$ cat config.mk
export PLATFORM = asap7
export DESIGN_NAME = ccff_bitstream_writer_flat
export DESIGN_NICKNAME = d
export VERILOG_FILES = /design/src/rtl/ccff_pkg.sv /design/src/rtl/ccff_bitstream_writer_if.sv /design/src/rtl/ccff_serializer.sv /design/src/rtl/ccff_bitstream_writer.sv /design/src/flat_wrapper.sv
export SDC_FILE = /design/constraint.sdc
export NUM_CORES = 1
export LEC_CHECK = 0
export ABC_AREA = 0
export ABC_CLOCK_PERIOD_IN_PS = 270
export BUFFER_PORTS_ARGS = -buffer_cell BUFx2_ASAP7_75t_R
export CAP_MARGIN = 40
export CELL_PAD_IN_SITES_DETAIL_PLACEMENT = 0
export CELL_PAD_IN_SITES_GLOBAL_PLACEMENT = 1
export CORE_ASPECT_RATIO = 0.8
export CORE_MARGIN = 1
export CORE_UTILIZATION = 45
export CORNER = TC
export CTS_CLUSTER_DIAMETER = 20
export DETAILED_ROUTE_END_ITERATION = 7
export PLACE_DENSITY_LB_ADDON = 0.1
export SLEW_MARGIN = 0
export SYNTH_ARGS = -nofsm -noshare
export SYNTH_HDL_FRONTEND = slang
export SYNTH_SLANG_ARGS = --single-unit
export TNS_END_PERCENT = 5
$ cat constraint.sdc
# times in ps, capacitances in fF
create_clock -name prog_clk -period 270 [get_ports prog_clk]
set_input_delay 13.5 -clock prog_clk [delete_from_list [all_inputs] [get_ports prog_clk]]
set_output_delay 13.5 -clock prog_clk [all_outputs]
set_load 1 [all_outputs]
$ cat src/rtl/ccff_pkg.sv
// Shared types and width helpers for the CCFF configuration-chain writer.
// Imported by the serializer and the writer top.
package ccff_pkg;

    typedef enum logic [1:0] {
        IDLE,
        LOAD,
        SHIFT,
        DONE
    } ccff_wr_state_e;

    function automatic int cnt_width(input int n);
        return (n < 1) ? 1 : $clog2(n + 1);
    endfunction

    function automatic int idx_width(input int w);
        return (w <= 1) ? 1 : $clog2(w);
    endfunction

endpackage

$ cat src/rtl/ccff_bitstream_writer_if.sv
// Valid/ready word stream feeding the CCFF writer.
// master drives words; slave (the writer) returns ready.
interface ccff_bitstream_writer_if #(
    parameter int WORD_W = 8
);
    logic [WORD_W-1:0] word_data;
    logic              word_valid;
    logic              word_ready;

    modport master (
        output word_data,
        output word_valid,
        input  word_ready
    );

    modport slave (
        input  word_data,
        input  word_valid,
        output word_ready
    );
endinterface

$ cat src/rtl/ccff_serializer.sv
// Holds one configuration word and emits it LSB first as
// registered head/shift-enable pairs for the CCFF chain.
module ccff_serializer
    import ccff_pkg::*;
#(
    parameter int WORD_W = 8
) (
    input  logic              clk,
    input  logic              rst_n,
    input  logic              capture,
    input  logic              shift,
    input  logic [WORD_W-1:0] data,
    output logic              last,
    output logic              head,
    output logic              shift_en
);
    localparam int IDX_W = idx_width(WORD_W);

    logic [WORD_W-1:0] hold_q;
    logic [IDX_W-1:0]  bit_idx;

    assign last = (bit_idx == IDX_W'(WORD_W - 1));

    always_ff @(posedge clk or negedge rst_n) begin
        if (!rst_n) begin
            hold_q   <= '0;
            bit_idx  <= '0;
            head     <= 1'b0;
            shift_en <= 1'b0;
        end else begin
            if (capture) begin
                hold_q  <= data;
                bit_idx <= '0;
            end else if (shift) begin
                bit_idx <= bit_idx + 1'b1;
            end
            if (shift) begin
                head <= hold_q[bit_idx];
            end
            shift_en <= shift;
        end
    end
endmodule

$ cat src/rtl/ccff_bitstream_writer.sv
// Writer end of the CCFF chain: takes words over valid/ready, shifts
// exactly CHAIN_LEN bits into ccff_head and returns the tail as readback.
module ccff_bitstream_writer
    import ccff_pkg::*;
#(
    parameter int CHAIN_LEN = 5,
    parameter int WORD_W    = 8
) (
    input  logic                     prog_clk,
    input  logic                     prog_rst_n,
    input  logic                     start,
    input  logic                     abort,
    ccff_bitstream_writer_if.slave   word,
    output logic                     ccff_head,
    output logic                     ccff_shift_en,
    input  logic                     ccff_tail,
    output logic                     rb_bit,
    output logic                     rb_valid,
    output logic                     busy,
    output logic                     done
);
    localparam int CNT_W = cnt_width(CHAIN_LEN);

    ccff_wr_state_e   state;
    ccff_wr_state_e   state_n;
    logic [CNT_W-1:0] shift_cnt;
    logic             cnt_last;
    logic             word_last;
    logic             do_cap;
    logic             do_shift;
    logic             do_clear;

    assign cnt_last        = (shift_cnt == CNT_W'(CHAIN_LEN - 1));
    assign word.word_ready = (state == LOAD);

    always_comb begin
        state_n  = state;
        do_cap   = 1'b0;
        do_shift = 1'b0;
        do_clear = 1'b0;
        if (abort) begin
            state_n = IDLE;
        end else begin
            unique case (state)
                IDLE: begin
                    if (start) begin
                        state_n  = LOAD;
                        do_clear = 1'b1;
                    end
                end
                LOAD: begin
                    if (word.word_valid) begin
                        do_cap  = 1'b1;
                        state_n = SHIFT;
                    end
                end
                SHIFT: begin
                    do_shift = 1'b1;
                    // chain length, not word length, ends the load
                    if (cnt_last) begin
                        state_n = DONE;
                    end else if (word_last) begin
                        state_n = LOAD;
                    end
                end
                DONE: state_n = IDLE;
                default: state_n = IDLE;
            endcase
        end
    end

    always_ff @(posedge prog_clk or negedge prog_rst_n) begin
        if (!prog_rst_n) begin
            state     <= IDLE;
            shift_cnt <= '0;
            rb_bit    <= 1'b0;
            rb_valid  <= 1'b0;
            busy      <= 1'b0;
            done      <= 1'b0;
        end else begin
            state <= state_n;
            if (do_clear) begin
                shift_cnt <= '0;
            end else if (do_shift) begin
                shift_cnt <= shift_cnt + 1'b1;
            end
            if (ccff_shift_en) begin
                rb_bit <= ccff_tail;
            end
            rb_valid <= ccff_shift_en;
            busy     <= (state_n != IDLE);
            done     <= (state == DONE) && !abort;
        end
    end

    ccff_serializer #(
        .WORD_W (WORD_W)
    ) u_ser (
        .clk      (prog_clk),
        .rst_n    (prog_rst_n),
        .capture  (do_cap),
        .shift    (do_shift),
        .data     (word.word_data),
        .last     (word_last),
        .head     (ccff_head),
        .shift_en (ccff_shift_en)
    );
endmodule

$ cat src/flat_wrapper.sv
// flat-port wrapper written by rule: the top's interface ports become plain ports
module ccff_bitstream_writer_flat import ccff_pkg::*;
#(
    parameter int CHAIN_LEN = 5,
    parameter int WORD_W    = 8
)
  (prog_clk, prog_rst_n, start, abort, ccff_head, ccff_shift_en, ccff_tail, rb_bit, rb_valid, busy, done, word_word_data, word_word_valid, word_word_ready);
  ccff_bitstream_writer_if #(.WORD_W(WORD_W)) word_i ();
  input  logic prog_clk;
  input  logic prog_rst_n;
  input  logic start;
  input  logic abort;
  output logic ccff_head;
  output logic ccff_shift_en;
  input  logic ccff_tail;
  output logic rb_bit;
  output logic rb_valid;
  output logic busy;
  output logic done;
  input wire logic [$bits(word_i.word_data)-1:0] word_word_data;
  input wire logic [$bits(word_i.word_valid)-1:0] word_word_valid;
  output wire logic [$bits(word_i.word_ready)-1:0] word_word_ready;
  assign word_i.word_data = word_word_data;
  assign word_i.word_valid = word_word_valid;
  assign word_word_ready = word_i.word_ready;
  ccff_bitstream_writer #(.CHAIN_LEN(CHAIN_LEN), .WORD_W(WORD_W)) u_core (.prog_clk(prog_clk), .prog_rst_n(prog_rst_n), .start(start), .abort(abort), .word(word_i), .ccff_head(ccff_head), .ccff_shift_en(ccff_shift_en), .ccff_tail(ccff_tail), .rb_bit(rb_bit), .rb_valid(rb_valid), .busy(busy), .done(done));
endmodule
* Yosys cells after proc, flatten, opt, wreduce, memory -nomap -nowiden
Cells that the tools add are included.
** Storage, ports and cells
- Bits in registers :: 22
- Bits of input ports :: 14
- Output and inout bits :: 7
- Word-level logic and storage cells :: 44
** Cells by class
- $add $sub $neg :: 2
- Order comparisons :: 1
- Eq/ne operators :: 5
- Multiplexer cells :: 20
- Reduce and logical (&&, ||, !) cells :: 6
** Operators by type and width (number)
- 2-to-1 mux 3 bit :: 4
- 2-to-1 mux 2 bit :: 5
- 2-to-1 mux 1 bit :: 9
- case mux 2 bit (4 select lines) :: 1
- adder 3 x 1 -> 3 bit, second input constant :: 2
- equality test 3 bit, second input constant :: 2
- nonzero test 2 bit :: 3
- equality test 2 bit, second input constant :: 2
- < comparator 3 x 4 -> 1 bit, second input constant :: 1
- binary-select mux 1 bit (select 3 bit) :: 1
- equality test 2 x 1 -> 1 bit, second input constant :: 1
- logical NOT 2 bit :: 1
- logical AND 1 bit :: 1
- logical NOT 1 bit :: 1

* Depth between registers and ports, before layout
Gate-level depths: netlist of the first run.
- Depth after elaboration :: 6
- Gate-level depth with buffers :: 6
- Mapped depth without buffers :: 5

* Cells and area by module
Synthesis of the first run repeated with hierarchy kept, for this count alone.
** Second synthesis, totals
- Cell total of the unflattened synthesis :: 115
- Area, all modules :: 16.811 µm²
** By module, submodules not included
- ccff_serializer :: instances 1, cells each 65, area each 9.477 µm², sequential area each 4.928 µm²
- ccff_bitstream_writer :: instances 1, cells each 50, area each 7.334 µm², sequential area each 3.412 µm²

* Worst setup path before layout of the first run
No wires, ideal clock.
- Kind :: reg2reg
- From :: register u_core.state[0]
- To :: register u_core.u_ser.bit_idx[2]
- Setup time :: 18.7 ps
- Arrival :: 191.0 ps
- Path slack :: 60.3 ps
- Stages on the path, launching flop included :: 6
- Path buffers :: 1
- Clock period less this slack :: 209.7 ps
- Cell sequence :: DFFASRHQNx1 > BUFx6f > INVx2 > OR5x1 > XOR2x2 > AND2x2
** Between the ends
- Word-level cells in the longest chain between the ends :: 4
** Ends and longest elaborated chain
- start, declared :: RTL line ccff_bitstream_writer.sv:24 : ccff_wr_state_e state;
- start signal, assigned :: RTL line ccff_bitstream_writer.sv:81 : state <= state_n;
- equality test 2 x 1 -> 1 bit or equality test 2 bit (tied branches) :: RTL line ccff_bitstream_writer.sv:44 : unique case (state)
- 2-to-1 mux 1 bit :: RTL line ccff_bitstream_writer.sv:44
- 2-to-1 mux 1 bit :: RTL line ccff_bitstream_writer.sv:41 : if (abort) begin
- 2-to-1 mux 3 bit or nonzero test 2 bit (tied branches)
- end signal, assigned :: RTL line ccff_serializer.sv:35 : bit_idx <= bit_idx + 1'b1;
- end, declared :: RTL line ccff_serializer.sv:20 : logic [IDX_W-1:0] bit_idx;
Several ways; a longest one is shown, not always the timed one.
A chain may end at the register's enable or synchronous reset.

* Final worst setup path of the first run
Same ends and word-level chain as after synthesis.

==> summary.md, run 1 <==
| Metric | Value |
|---|---|
| Gpl congestion | `0.490` |
| Sequential area share after synthesis | `49.6%` |
| Pleak | `14.7 nW` |
| # IOs | `21` |
| Post-layout net count | `190` |
| IO buf count | `20` |
| Xor/xnor share of the synthesized area | `around 2%` |
| Crit-path max cell delay | `97 ps` |
| Sequential cell area | `8.34 µm²` |
| Final hold viol count | `0` |
| Commonest non-fill, non-tap cell in the layout | `BUFx2` |
| Pwr Total | `277 µW` |
| Dpl ws | `33.8 ps` |
| Clock power share | `19.2%` |
| Core Rows | `19` |
| DR iter-0 viols | `14` |
| Cell Int Power | `188 µW` |
| Worst vdd ir | `between 2000 and 3000 µV` |
| Fraction of layout cells with a size suffix above 1 | `a little over two fifths` |
| Post-cts resize count | `0` |
| Synth Cell Area | `about 17 µm²` |
| Vias in the first global route | `1100` |
| Clk sinks | `22` |
| Hold crit path type | `in2async` |
| Clock Tree Root | `BUFx2` |
| CTS tree | `built` |
| Drt total wl | `276 µm` |
| Adder-cell share of the synthesized area | `0%` |
| Max Root-Sink Buffers | `2` |
| Number of H-tree levels | `1` |
| Max Fclk | `4.16 GHz` |
| First-pass GRT wire length | `473 µm` |
| Worst setup margin | `29.7 ps` |
| CTS Buf Count | `3` |
| Via density | `roughly 5.4` |
| Initial Utilization | `48.2%` |
| Slew Limit Fails | `0` |
| RSZ-0062 raised after global routing | `no` |
| Pwr Density | `12900 mW/mm²` |
| Total track usage | `5.55%` |
| # setup viols final | `0` |
| Postcts setup bufs | `0` |
| CP bufs+invs | `1` |
| Multi-input logic area | `6.56 µm²` |
| Largest delay share family, worst path | `flip-flops` |
| Syn avg cell area | `0.147 µm²` |
| CP max stage cell | `DFFASRHQNx1` |
| Congestion Overflow GR | `0` |
| Worst slew margin | `69.8%` |
| Final Util | `61.4%` |
| Simple-gate share of the synthesized area | `a little over a fifth` |
| Final period utilization | `slightly below 90%` |
| Data arrival time of the worst path | `277 ps` |
| Layout Skew | `~3.6 ps` |
| CORE AREA | `around 35 µm²` |
| Worst Path Required | `307 ps` |
| Max-cap violations | `0` |
| Yosys cell types | `29` |
| Sequential power share | `45.6%` |
| Status | `finished clean` |
| Reg clk slew, reported paths | `between 30 and 40 ps` |
| Routed Antenna Nets | `0` |
| Most frequent cells in the layout | `BUFx2, DFFASRHQNx1, TIEHIx1, INVx1, NAND2x1` |
| Die area | `65.9 µm²` |
| Clk Latency, worst-skew pair | `between 40 and 50 ps` |
| Crit-path max FO | `9` |
| Largest net degree at the start of global routing | `23` |
| Worst-path cell chain | `INVx2, OR5x1, XOR2x2, AND2x2` |
| Crit end category | `flop` |
| Sw Ratio | `32.0%` |
| Mapped Cells | `114` |
| Wire per inst | `1.30 µm` |
| Final setup TNS | `0 ps` |
| Largest cells by area after synthesis | `DFFASRHQNx1, NAND2x1, OA21x2, INVx1, AND2x2` |
| Diode count | `0` |
| Largest family of logic cells by synthesized area | `simple AND/OR/NAND/NOR gates` |
| Die X | `8.83 µm` |
| Least-Margin Pin Slew | `96.8 ps` |
| First drt pass iteration count | `2` |
| Period minus WS final | `between 200 and 250 ps` |
| Compound-Gate Fraction of Synth Area | `15.3%` |
| Crit Path Class | `reg2reg` |
| Post-DP Area | `between 15 and 20 µm²` |
| Routed vias | `1146` |
| Synth top area share | `49.6%` |
| Startpoint Class | `flop` |
| Yosys warnings | `1` |
| Psw | `approximately 89 µW` |
| Final instance area | `21.4 µm²` |
| Combinational share of power | `35.2%` |
| Yosys reg bits | `22` |
| Filler cells | `a little over 200` |
| Die Span Y | `roughly 7.5 µm` |
| Synth area leader | `DFFASRHQNx1` |
| CTS Hold Bufs | `21` |
| DP Wirelength | `197 µm` |
| Area grow syn2layout | `27.5%` |
| # DRC | `0` |
-- sequential cells by signal, summed over array words and instances (netlist names) --
signal                 flops
u_core.u_ser.hold_q        8
u_core.shift_cnt           3
u_core.u_ser.bit_idx       3
u_core.state               2
u_core.busy                1
u_core.done                1
u_core.rb_bit              1
u_core.rb_valid            1
u_core.u_ser.head          1
u_core.u_ser.shift_en      1
-- layer usage --
metal / global-route usage (%) / wire length, µm
M4: 2.95 / 28
M3: 9.76 / 119
M6: 0 / 0
M7: 0 / 0
M2: 13.0 / 117
M5: 1.81 / 11
-- area by class of cell --
type / count / area share (%)
sequential: 22 / 38.9
inverter: 20 / 4.35
multi-input combinational: 65 / 30.6
tap: 38 / 5.17
tie: 22 / 4.49
timing repair buffer: 42 / 14.6
clock buffer: 4 / 1.84
-- worst paths after layout --
check	from	slack (ps)	endpoint	depth (start not counted)
setup / recovery	u_core.state[0]	30	u_core.u_ser.bit_idx[2]	4
hold / removal	prog_rst_n	3	u_core.u_ser.hold_q[5]	3
setup reg to reg	u_core.state[0]	30	u_core.u_ser.bit_idx[2]	4
hold reg to reg	u_core.u_ser.shift_en	54	u_core.rb_valid	1
max in group asynchronous	prog_rst_n	239	u_core.shift_cnt[1]	3
min in group prog_clk	abort	9	u_core.done	4
-- cells in the mapped netlist --
cell and n:
NAND2x1 13, OA33x2 1, OA21x2 10, BUFx6f 4, INVx1 17, XNOR2x1 1, OR4x1 2, AND2x2 8
AND2x4 1, AO21x1 8, BUFx3 1, DFFASRHQNx1 22, OAI22x1 1, INVx3 1, NOR2x2 1, INVx2 2
OAI21x1 1, AND4x1 1, OR3x1 3, XOR2x2 1, AO32x1 1, OR5x1 1, BUFx12f 1, AO21x2 1
OR4x2 2, AND3x1 5, OA31x2 1, TIEHIx1 1, OR2x2 2
-- stage by stage --
| stage | hold WS (ps) | cells |
|---|---|---|
| 2_1_floorplan | -7.66 | 135 |
| 4_1_cts | 2.12 | 213 |
| 3_3_place_gp | 31.3 | 188 |
| 3_5_place_dp | 31.9 | 188 |
| 6_report | 2.66 | 213 |
| 5_1_grt | 3.65 | 213 |
-- power groups by stage --
| stage | registers (mW) | logic (mW) | clock network, mW |
|---|---|---|---|
| floorplan | 0.121 | 0.0869 | 0 |
| global placement | 0.129 | 0.0923 | 0 |
| detailed placement | 0.129 | 0.0923 | 0 |
| CTS | 0.126 | 0.0977 | 0.0542 |
| global route | 0.128 | 0.103 | 0.0566 |
| finish | 0.126 | 0.0975 | 0.0532 |
-- cells by family (layout without fill, tap and decap cells) --
family,after synthesis,after routing
AOI/OAI and AO/OA,24,24
other,1,22
xor gates and xnor gates,2,2
buffers and inverters,26,66
and+or+nand+nor,39,39
DFF,22,22
-- worst min-delay path: stages --
cell and delay, ps:
BUFx2 13, BUFx2 16, BUFx2 48
Power figures use the tool's default switching activity.
==> run 2, diff against run 1 <==
- SYNTH_HIERARCHICAL: not set -> 1
- SYNTH_MINIMUM_KEEP_SIZE: not set -> 0
- TNS_END_PERCENT: 5 -> not set
==> run 2 against run 1 <==
The flow now finishes with violations (hold timing). Fmax fell by 0.56%. Synthesized area stayed put. Via count up 5.2%. Die area unchanged. Sequential cell count stayed put. Non-clock buffer count stayed put. Combinational power increased by 4%.
==> summary.md, run 2 <==
| Metric | Value |
|---|---|
| Status | `finished, violations left` |
| Failing checks | `hold timing` |
| Clk Latency, worst-skew pair | `48 ps` |
| Startpoint Class | `flop` |
| Gpl congestion | `0.501` |
| Drt total wl | `280 µm` |
| Compound-Gate Fraction of Synth Area | `19.9%` |
| CTS tree | `built` |
| Max reg flops | `8` |
| Commonest non-fill, non-tap cell in the layout | `BUFx2` |
| Total track usage | `5.48%` |
| Yosys warnings | `34` |
| Sw Ratio | `34.2%` |
| Worst slew margin | `between 70 and 80%` |
| Pleak | `14.6 nW` |
| FF-to-FF setup slack | `roughly 28 ps` |
| Reg2Reg Capture Point | `u_core/u_ser/bit_idx[2]` |
| CTS Buf Count | `3` |
| Via density | `5.58` |
| Most used DFF post-synth | `DFFASRHQNx1` |
| Syn avg cell area | `0.146 µm²` |
| Hold crit path type | `in2async` |
| Largest regs | `u_core/u_ser/hold_q: 8 flops, u_core/shift_cnt: 3 flops, u_core/u_ser/bit_idx: 3 flops` |
| Area grow syn2layout | `29.9%` |
| Xor/xnor share of the synthesized area | `under 10%` |
| Post-cts resize count | `0` |
| Final Non-Filler Cells | `216` |
| Core Rows | `19` |
| Number of H-tree levels | `1` |
| Final hold viol count | `1` |
| Least-Margin Pin Slew | `93.9 ps` |
| Congestion Overflow GR | `0` |
| # DRC | `0` |
| Adder-cell share of the synthesized area | `0%` |
| Die Span Y | `between 7 and 8 µm` |
| Crit Path Class | `reg2reg` |
| Yosys cell types | `28` |
| Dpl cells | `194` |
| Worst R2R Start | `u_core/state[1]` |
| Die area | `65.9 µm²` |
| Simple-gate share of the synthesized area | `19.6%` |
| Sequential power share | `approximately 47%` |
| Crit-path max FO | `5` |
| Synth top area share | `49.6%` |
| Mapped Cells | `115` |
| Routed Antenna Nets | `0` |
| # IOs | `21` |
| # setup viols final | `0` |
| CORE AREA | `34.9 µm²` |
| Worst Path Required | `~310 ps` |
| Worst vdd ir | `4140 µV` |
| Clock power share | `15.6%` |
| RSZ-0062 raised after global routing | `no` |
| Yosys reg bits | `22` |
| Cell Int Power | `179 µW` |
| Fraction of layout cells with a size suffix above 1 | `around two fifths` |
| Post-synth top cells | `DFFASRHQNx1, INVx1, AO21x1, AND2x2` |
| Worst hold slack | `-0.0490 ps` |
| Diode count | `0` |
| Largest cells by area after synthesis | `DFFASRHQNx1, AO21x1, INVx1, AND2x2, AO31x2` |
| Final setup TNS | `0 ps` |
| Psw | `93.3 µW` |
| Clock Tree Root | `BUFx2` |
| Period minus WS final | `242 ps` |
| Layout Skew | `5.23 ps` |
| First drt pass iteration count | `2` |
| Largest net degree at the start of global routing | `23` |
| Reg with most FFs | `u_core/u_ser/hold_q` |
| Pwr Density | `12500 mW/mm²` |
| Max Fclk | `4.14 GHz` |
| Final period utilization | `89.5%` |
| Most frequent cells in the layout | `BUFx2, INVx1, DFFASRHQNx1, TIEHIx1, AO21x1` |
| Vias in the first global route | `1069` |
| Ys async rst share | `100%` |
| DP Wirelength | `about 210 µm` |
| Clk sinks | `22` |
| First-pass GRT wire length | `463 µm` |
| Post-layout net count | `roughly 190` |
| Synth area leader | `DFFASRHQNx1` |
| Die X | `8.83 µm` |
| Combinational share of power | `37.0%` |
| Wire per inst | `1.30 µm` |
| Slew Limit Fails | `0` |
| Synth Cell Area | `16.8 µm²` |
| Crit end category | `flop` |
| IO buf count | `20` |
| Reg clk slew, reported paths | `39 ps` |
| Worst R2R Path Depth | `6` |
| Max-cap violations | `0` |
| Data arrival time of the worst path | `279 ps` |
| Sequential area share after synthesis | `49.6%` |
| Max Root-Sink Buffers | `2` |
| Postcts setup bufs | `0` |
| Routed vias | `~1200` |
| Initial Utilization | `48.2%` |
| DR iter-0 viols | `23` |
| Largest family of logic cells by synthesized area | `compound AO/OA/AOI/OAI gates` |
## run 2: cell count changes after synthesis, sizes merged, moves of 3 or more
cell,delta
AO21,+5
NOR2,+6
INV,+3
NAND2,-6
BUF,-3
OR4,-3
AO31,+3
OA21,-7
## run 2: worst max-delay path by stage
stage                         start                      end  depth (start not counted)
floorplan           u_core/state[1]  u_core/u_ser/bit_idx[2]                          6
global placement    u_core/state[1]  u_core/u_ser/bit_idx[2]                          6
detailed placement  u_core/state[1]  u_core/u_ser/bit_idx[2]                          6
CTS                 u_core/state[1]  u_core/u_ser/bit_idx[2]                          6
global route        u_core/state[1]  u_core/u_ser/bit_idx[2]                          6
finish              u_core/state[1]  u_core/u_ser/bit_idx[2]                          6
## run 2: layer usage
| layer | track usage, % | vias to the layer above | wire [µm] |
|---|---|---|---|
| M2 | 12.0 | 657 | 108 |
| M6 | 0 | 0 | 0 |
| M3 | 10.5 | 62 | 134 |
| M4 | 2.76 | 11 | 29 |
| M1 | - | 476 | - |
| M5 | 1.68 | 0 | 8 |
| M7 | 0 | - | 0 |
## run 2: stage by stage
step	hold WS (ps)	utilization, %	worst slack (ps)	power, mW	cell area (µm²)
6_report	-0.0490	62.6	28.4	0.272	21.8
5_1_grt	0.871	62.6	21.0	0.283	21.8
4_1_cts	0.547	62.6	28.1	0.274	21.8
3_5_place_dp	30.4	58.0	32.5	0.229	20.2
3_3_place_gp	30.5	58.0	39.0	0.228	20.2
2_1_floorplan	-7.66	-	7.13	0.212	17.7
## run 2: repair_timing
| action | in CTS | in global routing |
|---|---|---|
| hold buffers | 18 | 0 |
| setup endpoints to repair | 0 | 0 |
| endpoints found under the hold margin | 32 | 0 |
## run 2: power by group through the flow
stage,clock network [mW],registers [mW],logic [mW]
finish,0.0425,0.129,0.101
global route,0.0456,0.131,0.106
CTS,0.0433,0.129,0.101
detailed placement,0,0.132,0.0965
global placement,0,0.132,0.0958
floorplan,0,0.126,0.0863
## run 2: worst max-delay path, cell delays in order, from the launching register on
cell	delay, ps
DFFASRHQNx1	71
NOR2x1	19
AND2x2	30
INVx1	19
OR3x1	36
XOR2x2	35
AND2x2	19
## run 2: layout make-up
| type | instances | area [µm²] |
|---|---|---|
| repair buffers | 42 | 3.12 |
| well taps | 38 | 1.11 |
| flip-flops and latches | 22 | 8.34 |
| tie cells | 22 | 0.962 |
| clock buffers | 3 | 0.219 |
| fillers | 199 | 13.1 |
| multi-input cells | 65 | 6.95 |
| clock inverters | 1 | 0.0729 |
| inverters | 23 | 1.06 |
## run 2: cell families after synthesis
logic type,Yosys count
XOR/XNOR,2
flip-flops,22
other,2
buffers and inverters,26
AND/OR/NAND/NOR,36
AO/OA/AOI/OAI,27
